File: src/rtl/text_write_ctrl_if.sv
// rtl/text_write_ctrl_if.sv - byte-in / RAM-write-out bundle for the text write controller
//
// Purpose : groups the UART byte handshake, the character RAM write port and
//           the cursor/status outputs of text_write_ctrl.
// Signals : data_in[7:0], data_ready      - received byte and its one-cycle strobe
//           wr_en, wr_addr, wr_data[7:0]  - character RAM write port
//           cursor_col, cursor_row        - logical cursor position
//           top_row                       - physical RAM row shown at screen top
//           busy, overflow                - status
// Modports: master - byte source / RAM+status sink (testbench, UART side)
//           slave  - the controller itself
interface text_write_ctrl_if #(
    parameter int COL_W  = 7,
    parameter int ROW_W  = 5,
    parameter int ADDR_W = 12
);
    logic [7:0]        data_in;
    logic              data_ready;
    logic              wr_en;
    logic [ADDR_W-1:0] wr_addr;
    logic [7:0]        wr_data;
    logic [COL_W-1:0]  cursor_col;
    logic [ROW_W-1:0]  cursor_row;
    logic [ROW_W-1:0]  top_row;
    logic              busy;
    logic              overflow;

    modport master (
        output data_in, data_ready,
        input  wr_en, wr_addr, wr_data, cursor_col, cursor_row, top_row, busy, overflow
    );

    modport slave (
        input  data_in, data_ready,
        output wr_en, wr_addr, wr_data, cursor_col, cursor_row, top_row, busy, overflow
    );
endinterface

File: src/rtl/text_write_ctrl.sv
// rtl/text_write_ctrl.sv - cursor-tracking write controller for the VGA character buffer
//
// Purpose : takes decoded UART bytes, interprets printable characters and
//           CR/LF/BS/FF, and sequences cell writes, line clears, full-screen
//           clears and scrolling into the character RAM.
// Ports   : clk   - system clock
//           reset - synchronous, active-low reset
//           bus   - text_write_ctrl_if.slave (byte input, RAM write port,
//                   cursor_col/cursor_row/top_row, busy, overflow)
// Config  : TEXT_SCROLL_EN - when defined, a line advance on the last row
//           scrolls by moving top_row; otherwise the cursor wraps to row 0.
module text_write_ctrl #(
    parameter int COLS   = 80,
    parameter int ROWS   = 30,
    parameter int COL_W  = 7,
    parameter int ROW_W  = 5,
    parameter int ADDR_W = 12
) (
    input  logic             clk,
    input  logic             reset,
    text_write_ctrl_if.slave bus
);
    localparam logic [COL_W-1:0]  LAST_COL    = COL_W'(COLS - 1);
    localparam logic [ROW_W-1:0]  LAST_ROW    = ROW_W'(ROWS - 1);
    localparam logic [ROW_W:0]    ROWS_X      = (ROW_W + 1)'(ROWS);
    localparam logic [ADDR_W-1:0] COLS_A      = ADDR_W'(COLS);
    localparam logic [ADDR_W-1:0] LINE_LAST   = ADDR_W'(COLS - 1);
    localparam logic [ADDR_W-1:0] SCREEN_LAST = ADDR_W'(ROWS * COLS - 1);
    localparam logic [7:0]        SPACE       = 8'h20;

    typedef enum logic [1:0] {IDLE, WRITE, CLEAR_LINE, CLEAR_ALL} state_t;

    state_t            state;
    logic [7:0]        pend;
    logic              pend_valid;
    logic [COL_W-1:0]  col;
    logic [ROW_W-1:0]  row;
    logic [ROW_W-1:0]  top;
    logic [ADDR_W-1:0] cnt;
    logic              clr_after;   // a printable wrap on the last row owes a line clear
    logic [ADDR_W-1:0] clr_base;

    logic [ROW_W:0]    row_sum;
    logic [ROW_W-1:0]  phys_row;
    logic [ADDR_W-1:0] row_base;
    logic [ADDR_W-1:0] cur_addr;
    logic [ADDR_W-1:0] bs_addr;
    logic [COL_W-1:0]  col_dec;
    logic [ROW_W-1:0]  la_row;
    logic [ROW_W-1:0]  la_top;
    logic              la_clear;
    logic [ADDR_W-1:0] la_base;
    logic              consume;
    logic              printable;

    assign bus.cursor_col = col;
    assign bus.cursor_row = row;
    assign bus.top_row    = top;
    assign bus.busy       = (state != IDLE) || pend_valid;

    always_comb begin
        // Both operands are below ROWS, so one conditional subtract is a full modulo.
        row_sum   = {1'b0, top} + {1'b0, row};
        phys_row  = (row_sum >= ROWS_X) ? ROW_W'(row_sum - ROWS_X) : row_sum[ROW_W-1:0];
        row_base  = ADDR_W'(phys_row) * COLS_A;
        cur_addr  = row_base + ADDR_W'(col);
        col_dec   = col - 1'b1;
        bs_addr   = row_base + ADDR_W'(col_dec);
        consume   = (state == IDLE) && pend_valid;
        printable = (pend >= 8'h20) && (pend <= 8'h7E);

        // Outcome of a line advance from the current cursor position.
        la_row   = row;
        la_top   = top;
        la_clear = 1'b0;
        la_base  = '0;
        if (row < LAST_ROW) begin
            la_row = row + 1'b1;
        end else begin
            la_clear = 1'b1;
`ifdef TEXT_SCROLL_EN
            // The old top row becomes the new bottom row after the scroll.
            la_top  = (top == LAST_ROW) ? '0 : top + 1'b1;
            la_base = ADDR_W'(top) * COLS_A;
`else
            la_row  = '0;
            la_top  = '0;
            la_base = '0;
`endif
        end
    end

    always_ff @(posedge clk) begin
        if (!reset) begin
            state        <= IDLE;
            pend         <= '0;
            pend_valid   <= 1'b0;
            col          <= '0;
            row          <= '0;
            top          <= '0;
            cnt          <= '0;
            clr_after    <= 1'b0;
            clr_base     <= '0;
            bus.wr_en    <= 1'b0;
            bus.wr_addr  <= '0;
            bus.wr_data  <= '0;
            bus.overflow <= 1'b0;
        end else begin
            // One-deep holding register; a slot freed this cycle may be refilled.
            bus.overflow <= 1'b0;
            if (bus.data_ready) begin
                if (!pend_valid || consume) begin
                    pend       <= bus.data_in;
                    pend_valid <= 1'b1;
                end else begin
                    bus.overflow <= 1'b1;
                end
            end else if (consume) begin
                pend_valid <= 1'b0;
            end

            case (state)
                IDLE: begin
                    if (pend_valid) begin
                        if (printable) begin
                            state       <= WRITE;
                            bus.wr_en   <= 1'b1;
                            bus.wr_addr <= cur_addr;
                            bus.wr_data <= pend;
                            if (col == LAST_COL) begin
                                col       <= '0;
                                row       <= la_row;
                                top       <= la_top;
                                clr_after <= la_clear;
                                clr_base  <= la_base;
                            end else begin
                                col       <= col + 1'b1;
                                clr_after <= 1'b0;
                            end
                        end else begin
                            case (pend)
                                8'h0D: col <= '0;
                                8'h0A: begin
                                    row <= la_row;
                                    top <= la_top;
                                    if (la_clear) begin
                                        state       <= CLEAR_LINE;
                                        bus.wr_en   <= 1'b1;
                                        bus.wr_addr <= la_base;
                                        bus.wr_data <= SPACE;
                                        cnt         <= '0;
                                    end
                                end
                                8'h08: begin
                                    if (col != '0) begin
                                        state       <= WRITE;
                                        col         <= col_dec;
                                        clr_after   <= 1'b0;
                                        bus.wr_en   <= 1'b1;
                                        bus.wr_addr <= bs_addr;
                                        bus.wr_data <= SPACE;
                                    end
                                end
                                8'h0C: begin
                                    state       <= CLEAR_ALL;
                                    bus.wr_en   <= 1'b1;
                                    bus.wr_addr <= '0;
                                    bus.wr_data <= SPACE;
                                    cnt         <= '0;
                                end
                                default: ;
                            endcase
                        end
                    end
                end

                WRITE: begin
                    if (clr_after) begin
                        // Chain straight into the line clear without a gap cycle.
                        state       <= CLEAR_LINE;
                        clr_after   <= 1'b0;
                        bus.wr_addr <= clr_base;
                        bus.wr_data <= SPACE;
                        cnt         <= '0;
                    end else begin
                        state     <= IDLE;
                        bus.wr_en <= 1'b0;
                    end
                end

                CLEAR_LINE: begin
                    if (cnt == LINE_LAST) begin
                        state     <= IDLE;
                        bus.wr_en <= 1'b0;
                    end else begin
                        cnt         <= cnt + 1'b1;
                        bus.wr_addr <= bus.wr_addr + 1'b1;
                    end
                end

                CLEAR_ALL: begin
                    if (cnt == SCREEN_LAST) begin
                        state     <= IDLE;
                        bus.wr_en <= 1'b0;
                        col       <= '0;
                        row       <= '0;
                        top       <= '0;
                    end else begin
                        cnt         <= cnt + 1'b1;
                        bus.wr_addr <= bus.wr_addr + 1'b1;
                    end
                end

                default: begin
                    state     <= IDLE;
                    bus.wr_en <= 1'b0;
                end
            endcase
        end
    end
endmodule

File: src/flat_wrapper.sv
// flat-port wrapper written by rule: the top's interface ports become plain ports
module text_write_ctrl_flat 
#(
    parameter int COLS   = 80,
    parameter int ROWS   = 30,
    parameter int COL_W  = 7,
    parameter int ROW_W  = 5,
    parameter int ADDR_W = 12
)
  (clk, reset, bus_data_in, bus_data_ready, bus_wr_en, bus_wr_addr, bus_wr_data, bus_cursor_col, bus_cursor_row, bus_top_row, bus_busy, bus_overflow);
  text_write_ctrl_if #(.COL_W(COL_W), .ROW_W(ROW_W), .ADDR_W(ADDR_W)) bus_i ();
  input  logic clk;
  input  logic reset;
  input wire logic [$bits(bus_i.data_in)-1:0] bus_data_in;
  input wire logic [$bits(bus_i.data_ready)-1:0] bus_data_ready;
  output wire logic [$bits(bus_i.wr_en)-1:0] bus_wr_en;
  output wire logic [$bits(bus_i.wr_addr)-1:0] bus_wr_addr;
  output wire logic [$bits(bus_i.wr_data)-1:0] bus_wr_data;
  output wire logic [$bits(bus_i.cursor_col)-1:0] bus_cursor_col;
  output wire logic [$bits(bus_i.cursor_row)-1:0] bus_cursor_row;
  output wire logic [$bits(bus_i.top_row)-1:0] bus_top_row;
  output wire logic [$bits(bus_i.busy)-1:0] bus_busy;
  output wire logic [$bits(bus_i.overflow)-1:0] bus_overflow;
  assign bus_i.data_in = bus_data_in;
  assign bus_i.data_ready = bus_data_ready;
  assign bus_wr_en = bus_i.wr_en;
  assign bus_wr_addr = bus_i.wr_addr;
  assign bus_wr_data = bus_i.wr_data;
  assign bus_cursor_col = bus_i.cursor_col;
  assign bus_cursor_row = bus_i.cursor_row;
  assign bus_top_row = bus_i.top_row;
  assign bus_busy = bus_i.busy;
  assign bus_overflow = bus_i.overflow;
  text_write_ctrl #(.COLS(COLS), .ROWS(ROWS), .COL_W(COL_W), .ROW_W(ROW_W), .ADDR_W(ADDR_W)) u_core (.clk(clk), .reset(reset), .bus(bus_i));
endmodule
File: config.mk
export PLATFORM = asap7
export DESIGN_NAME = text_write_ctrl_flat
export DESIGN_NICKNAME = d
export VERILOG_FILES = /design/src/rtl/text_write_ctrl_if.sv /design/src/rtl/text_write_ctrl.sv /design/src/flat_wrapper.sv
export SDC_FILE = /design/constraint.sdc
export NUM_CORES = 1
export LEC_CHECK = 0
export BUFFER_PORTS_ARGS = -buffer_cell BUFx3_ASAP7_75t_R
export CAP_MARGIN = 20
export CORE_MARGIN = 1.2
export CORE_UTILIZATION = 55
export CORNER = BC
export CTS_CLUSTER_DIAMETER = 30
export CTS_CLUSTER_SIZE = 25
export DETAILED_ROUTE_END_ITERATION = 12
export MAX_ROUTING_LAYER = M5
export PLACE_DENSITY_LB_ADDON = 0.1
export SYNTH_ARGS = -nofsm -noshare
export SYNTH_HDL_FRONTEND = slang
export SYNTH_SLANG_ARGS = --single-unit
File: constraint.sdc
# times in ps, capacitances in fF
create_clock -name clk -period 350 [get_ports clk]
set_clock_uncertainty 20 [all_clocks]
set_input_delay 105 -clock clk [delete_from_list [all_inputs] [get_ports clk]]
set_output_delay 105 -clock clk [all_outputs]
set_load 2 [all_outputs]
## After elaboration in Yosys (flattened, before gate mapping)

Index checks and enable logic that the tools add are counted.
Widths: inputs -> output; s select.

- Flip-flop bits (word level): 63
- Memories: 0
- Logic and storage cells: 149
- Memory bits (read-only): 0
- Memory bits (writable): 0
- Output and inout port bits: 40
- Bits in latches: 0

- Magnitude comparators: 4
- Divide/modulo/power cells: 0
- Add/sub/neg operators: 9
- Reduce and logical (&&, ||, !) cells: 22
- Eq/ne operators: 29
- Multiplexer cells: 72
- Shift operators: 0
- Bitwise logic cells: 0
- Multiply operators: 1

Operator list:

| operator | number |
|---|---|
| $mux 12 | 11 |
| $pmux 12 s4 | 2 |
| $mux 5 | 12 |
| $mux 8 | 5 |
| $pmux 12 s3 | 1 |
| $mux 7 | 5 |
| $eq 8x4->1 const B | 4 |
| $pmux 7 s2 | 2 |
| $add 12x1->12 const B | 2 |
| $add 12x7->12 | 2 |
| $pmux 12 s2 | 1 |
| $pmux 8 s3 | 1 |
| $reduce_and 7->1 | 3 |
| $pmux 5 s2 | 2 |
| $mux 1 | 17 |
| $pmux 8 s2 | 1 |
| $mux 2 | 7 |
| $eq 12x12->1 const B | 1 |
| $eq 12x7->1 const B | 1 |
| $ne 4x3->1 const B | 3 |
| $reduce_and 6->1 | 2 |
| $ne 2x1->1 const B | 5 |
| $reduce_and 5->1 | 2 |
| $ne 3x2->1 const B | 3 |
| other kinds (29) | 42 |

## Logic depth before layout (Yosys ltp)

- Depth after elaboration: 10
- Depth in mapped cells: 15
- Depth with buffers taken out: 14

## Least setup slack after synthesis

Ideal clock, no wire load.

- Path type: register to register
- Start point: reg u_core.row[1] (netlist: u_core.bus.cursor_row[1])
- End point: reg u_core.bus.wr_addr[10] (netlist name)
- Period minus slack after synthesis: 368.6 ps
- Arrival time: 334.6 ps
- Slack: -18.6 ps
- Required time: 315.9 ps
- Library setup time: 14.1 ps
- Cell stages (with the launch flop): 16
- Cells stage by stage: DFFHQNx1 > BUFx2 > XNOR2x2 > OR2x2 > INVx1 > FAx1 > XNOR2x2 > XNOR2x2 > INVx1 > AND4x1 > INVx1 > FAx1 > AOI22x1 > OR4x1 > OA211x2 > NOR2x1

- Cells in the longest elaborated chain, start to end: 10
- Elaborated cells between the ends (all ways): 15
- Those cells by class: 4 x add/sub; 1 x mul; 2 x order compare; 1 x eq/ne; 6 x mux; 1 x reduce/logical

RTL lines:

| element | RTL line | text |
|---|---|---|
| start: declaration | text_write_ctrl.sv:37 | `logic [ROW_W-1:0] row;` |
| start signal: assignment | text_write_ctrl.sv:132 | `row <= la_row;` |
| start signal: assignment | text_write_ctrl.sv:144 | `row <= la_row;` |
| $add 5x5->6 | text_write_ctrl.sv:63 | `row_sum = {1'b0, top} + {1'b0, row};` |
| $sub 5x5->5 / $ge 6x5->1 (equally long branches) | text_write_ctrl.sv:64 | `phys_row = (row_sum >= ROWS_X) ? ROW_W'(row_sum - ROWS_X) : row_sum[ROW_W-1:0];` |
| $mux 5 | text_write_ctrl.sv:64 |  |
| $mul 5x3->8 | text_write_ctrl.sv:65 | `row_base = ADDR_W'(phys_row) * COLS_A;` |
| $add 12x7->12 | text_write_ctrl.sv:68 | `bs_addr = row_base + ADDR_W'(col_dec);` |
| $mux 12 | text_write_ctrl.sv:155 | `if (col != '0) begin` |
| $pmux 12 s3 | text_write_ctrl.sv:141 | `case (pend)` |
| $mux 12 | text_write_ctrl.sv:125 | `if (printable) begin` |
| $mux 12 | text_write_ctrl.sv:124 | `if (pend_valid) begin` |
| $pmux 12 s4 | text_write_ctrl.sv:122 | `case (state)` |

Several ways; a longest one is shown, not always the timed one. The select of a mux whose other input is x is not followed.
A chain may end at the register's enable or synchronous reset.

## Final worst setup path

- Start point: reg u_core.row[3] (netlist: u_core.bus.cursor_row[3])
- End point: reg u_core.bus.wr_addr[10] (netlist name)

- Cells in the longest elaborated chain, start to end: 10
- Elaborated cells between the ends (all ways): 15
- Those cells by class: 4 x add/sub; 1 x mul; 2 x order compare; 1 x eq/ne; 6 x mux; 1 x reduce/logical

RTL lines:

| element | RTL line |
|---|---|
| $add 5x5->6 | text_write_ctrl.sv:63 |
| $sub 5x5->5 / $ge 6x5->1 (equally long branches) | text_write_ctrl.sv:64 |
| $mux 5 | text_write_ctrl.sv:64 |
| $mul 5x3->8 | text_write_ctrl.sv:65 |
| $add 12x7->12 | text_write_ctrl.sv:68 |
| $mux 12 | text_write_ctrl.sv:155 |
| $pmux 12 s3 | text_write_ctrl.sv:141 |
| $mux 12 | text_write_ctrl.sv:125 |
| $mux 12 | text_write_ctrl.sv:124 |
| $pmux 12 s4 | text_write_ctrl.sv:122 |

Several ways; a longest one is shown, not always the timed one. The select of a mux whose other input is x is not followed.

==> summary.txt <==
OUTCOME
-----------------------------------------------------------------------------------------------------
Result of the run ......................................................................    completed

CELLS AND AREA
-----------------------------------------------------------------------------------------------------
Count of filler cells inserted in the layout ...........................................          737
Utilization after layout ...............................................................        62.4%
Number of antenna diodes ...............................................................            0
Final nets .............................................................................          658
Ratio of cells with drive above 1 in the final layout ..................................        37.7%
Area taken by flip-flops and latches ...................................................    16.7 um^2
Multi-input combinational cell area ....................................................    45.6 um^2
Area growth from synthesis to final layout .............................................        11.4%

POWER
-----------------------------------------------------------------------------------------------------
Overall power ..........................................................................     0.685 mW
Part of the total power dissipated in sequential elements ..............................        39.5%
Internal Pwr Total .....................................................................     0.480 mW
Switching component of the power .......................................................     0.205 mW
Power density normalized to cell area .................................................. 8870 mW/mm^2
Power share of the clock group .........................................................        35.9%
Switching part of the total ............................................................        29.9%
Leakage Power ..........................................................................      54.4 nW
IR drop worst, VDD .....................................................................      6.72 mV
Fraction of power consumed by combinational cells ......................................        24.6%

DETAILED ROUTING
-----------------------------------------------------------------------------------------------------
Number of DRC markers in iteration 0 ...................................................          123
Detailed-router iteration count before antenna repair ..................................            5
Count of nets left with antenna violations after detail routing ........................            0
DRC viols ..............................................................................            0
Average detailed-routed wire length per instance .......................................      2.09 um
Via-per-instance ratio .................................................................         7.59
Routed wl M4 ...........................................................................       116 um
Total length of routed M3 wires ........................................................       763 um
Overall routed net length ..............................................................      1.52 mm
WL M2 ..................................................................................       598 um
Count of vias placed by the detailed router ............................................         5518
Max Used Layer .........................................................................           M5

CLOCKING
-----------------------------------------------------------------------------------------------------
CTS clock-pin slew for the worst setup and hold paths ..................................        15 ps
Clock tree from TritonCTS ..............................................................        built
Clk sinks ..............................................................................           57
Clock buffers created by TritonCTS .....................................................            9
Clk Latency, worst-skew pair ...........................................................        47 ps
Max H-tree Level .......................................................................            3
Buffer cell driving the clock tree root ................................................ BUFx4_ASAP7_75t_R
Deepest clock path buffer count ........................................................            2
Count of hold-fix buffers inserted at cts ..............................................            0

PLACEMENT
-----------------------------------------------------------------------------------------------------
Detail Placement HPWL ..................................................................      1.13 mm
RePlAce Congestion .....................................................................        0.608
I/O Buffers ............................................................................           44

WORST SETUP PATH
-----------------------------------------------------------------------------------------------------
Capture point of the worst reg-to-reg path ............................................. u_core.bus.wr_addr[10]
Top fanout value on the critical path ..................................................            6
Worst endpoint required time ...........................................................       365 ps
Arrival time at the worst endpoint .....................................................       356 ps
Startpoint of the most critical register-to-register path .............................. u_core.bus.cursor_row[3]
R2R cell count .........................................................................           14
Worst setup slack for register-to-register paths .......................................         9 ps
Kind of start point of the critical path ...............................................     register
Crit end category ......................................................................     register
Critical path start-end classification .................................................      reg2reg

FLOORPLANNING
-----------------------------------------------------------------------------------------------------
Number of placement rows ...............................................................           41
Initial standard-cell utilization of the core ..........................................        56.0%
# IOs ..................................................................................           51
Area of the die ........................................................................     186 um^2
Placeable Area .........................................................................     124 um^2
DIE WIDTH ..............................................................................      13.6 um
Floorplan die height ...................................................................      13.6 um

YOSYS
-----------------------------------------------------------------------------------------------------
Most instantiated flip-flop cell in the synthesis netlist .............................. DFFHQNx1_ASAP7_75t_R
XOR/XNOR share of the synthesized area .................................................        3.01%
Top post-synthesis cells by area ....................................................... DFFHQNx1_ASAP7_75t_R 24%, AND2x2_ASAP7_75t_R 5.7%, OA21x2_ASAP7_75t_R 5.2%, NAND2x1_ASAP7_75t_R 4.8%, INVx1_ASAP7_75t_R 4.3%
Register bit total from synthesis ......................................................           57
Share of synthesized cell area in and, or, nand and nor gates ..........................        32.2%
Cell area after technology mapping .....................................................    69.3 um^2
Number of instances in the synthesized netlist .........................................          595
Most common cell in the netlist ........................................................ INVx1_ASAP7_75t_R
Yosys top cell area share ..............................................................        24.0%
Synthesized-area fraction occupied by ao, oa, aoi and oai cells ........................        28.7%
Commonest cells post-synth ............................................................. 68 x INVx1_ASAP7_75t_R, 57 x DFFHQNx1_ASAP7_75t_R, 45 x AND2x2_ASAP7_75t_R, 38 x NAND2x1_ASAP7_75t_R, 35 x OA21x2_ASAP7_75t_R
Asr flop ratio synth ...................................................................           0%
Cell taking the most area after synthesis .............................................. DFFHQNx1_ASAP7_75t_R
Largest family of logic cells by synthesized area ...................................... simple AND/OR/NAND/NOR gates
Cell variety after synth ...............................................................           46
Synthesis warning total ................................................................            1
Mean cell area of the mapped netlist ...................................................   0.116 um^2
Proportion of synthesized chip area in sequential cells ................................        24.0%
Post-synthesis share of cell area spent on full adders, half adders and majority gates .        1.77%

FLOW RUN
-----------------------------------------------------------------------------------------------------
Number of max-cap violations ...........................................................            0

MIN PATH
-----------------------------------------------------------------------------------------------------
Number of cells on the worst hold path .................................................            1
Endpoint of the worst hold-timing path ................................................. u_core.bus.wr_data[5]
Hold Path Origin ....................................................................... u_core.bus.wr_data[5]
Type of the tightest min-delay check ...................................................      reg2reg

GRT
-----------------------------------------------------------------------------------------------------
Global-route wire length before repair .................................................      2.45 mm
Number of global-route vias before repair ..............................................         5116
Combined global-route utilization of all metal layers ..................................        13.4%
Total gr overflow ......................................................................            0
Maximum number of pins on one net before global-route repair ...........................           29

TIMING
-----------------------------------------------------------------------------------------------------
Number of hold-slack violations in the final timing report .............................            0
Setup total negative slack .............................................................         0 ps
Slew at the pin closest to its max-slew limit ..........................................       100 ps
Final period utilization ...............................................................        97.4%
Final setup violation count ............................................................            0
Worst slew margin relative to its limit ................................................        68.6%
Minimum period implied by the final worst setup slack ..................................       341 ps
Peak clock frequency supported by timing ...............................................     2930 MHz
Number of pins exceeding their max-slew limit in the final report ......................            0

## through the flow
stage / setup slack, ps / hold WS (ps) / cell area [um^2] / instances
floorplan: -4.45 / 19.1 / 69.6 / 600
global placement: 9.93 / 21.2 / 74.2 / 705
detailed placement: 5.57 / 20.8 / 74.2 / 705
CTS: 3.16 / 21.4 / 76.3 / 720
global route: -0.0410 / 22.9 / 77.2 / 727
finish: 8.99 / 21.2 / 77.2 / 727
## layout make-up
cell class	instances	area share, %
sequential	57	21.6
multi-input combinational	419	59.1
clock buffer	15	2.70
tap	82	3.10
tie	6	0.340
inverter	69	3.97
timing repair buffer	79	9.26
## layout by cell type (no fill, tap or decap), drive strengths merged, types with 5 or more instances in the layout
cell type,n
AND2,46
AND3,20
AND4,20
AND5,5
AO21,23
AO22,7
AO221,9
AO32,7
AOI21,25
AOI211,5
AOI22,8
BUF,94
DFFHQN,57
FA,6
INV,69
NAND2,39
NOR2,24
OA21,35
OA211,19
OAI21,14
OR2,13
OR3,27
OR4,25
OR5,12
TIELO,6
XNOR2,10
## sequential cells by signal, indices dropped and copies added (netlist names)
| register | cells |
|---|---|
| u_core.bus.cursor_col | 7 |
| u_core.bus.cursor_row | 5 |
| u_core.bus.overflow | 1 |
| u_core.bus.wr_addr | 12 |
| u_core.bus.wr_data | 7 |
| u_core.bus.wr_en | 1 |
| u_core.clr_after | 1 |
| u_core.cnt | 12 |
| u_core.pend | 8 |
| u_core.pend_valid | 1 |
| u_core.state | 2 |
## power groups by stage
stage | Sequential [mW] | Clock [mW] | Combinational [mW]
floorplan | 0.274 | 0 | 0.148
global placement | 0.279 | 0 | 0.165
detailed placement | 0.279 | 0 | 0.165
CTS | 0.270 | 0.248 | 0.166
global route | 0.271 | 0.256 | 0.176
finish | 0.271 | 0.246 | 0.169
## cells by family (layout without fill, tap and decap cells)
group,Yosys count,after routing
fa+ha+maj,6,6
compound gates,165,165
simple gates,235,235
xor+xnor,13,13
flops,57,57
other cells,1,6
buf+inv,118,163
## critical path, stage by stage (launching register included)
cell	delay, ps
DFFHQNx1_ASAP7_75t_R	43
BUFx6f_ASAP7_75t_R	19
OR3x2_ASAP7_75t_R	30
NAND2x2_ASAP7_75t_R	13
INVx2_ASAP7_75t_R	9
AO221x1_ASAP7_75t_R	25
AO22x2_ASAP7_75t_R	24
AND3x1_ASAP7_75t_R	17
AND3x1_ASAP7_75t_R	14
INVx1_ASAP7_75t_R	9
FAx1_ASAP7_75t_R	34
AOI22x1_ASAP7_75t_R	11
OR4x1_ASAP7_75t_R	26
OA211x2_ASAP7_75t_R	27
NOR2x1_ASAP7_75t_R	7
## what timing repair did
action | in CTS | in global routing
setup buffers | 0 | 7
endpoints found under the hold margin | 0 | 0
resized for setup | 0 | 7
endpoints found under the setup margin | 0 | 1
## worst max-delay path by stage
stage	startpoint	to	slack, ps	cells past startpoint
after floorplan	u_core.bus.cursor_row[1]	u_core.bus.wr_addr[10]	-4	15
after global placement	u_core.bus.cursor_row[1]	u_core.bus.wr_addr[10]	10	13
after detailed placement	u_core.bus.cursor_row[1]	u_core.bus.wr_addr[10]	6	13
after CTS	u_core.bus.cursor_row[1]	u_core.bus.wr_addr[10]	3	13
after global routing	u_core.bus.cursor_row[3]	u_core.bus.wr_addr[10]	-0.04	14
final	u_core.bus.cursor_row[3]	u_core.bus.wr_addr[10]	9	14
## per-layer routing
layer | GRT usage (%) | vias to the layer above
M1 | - | 2186
M2 | 24.3 | 2999
M3 | 20.5 | 284
M4 | 2.46 | 49
M5 | 2.72 | 0
M6 | - | 0
M7 | - | -
No activity file was read; power rests on OpenSTA's default activity.
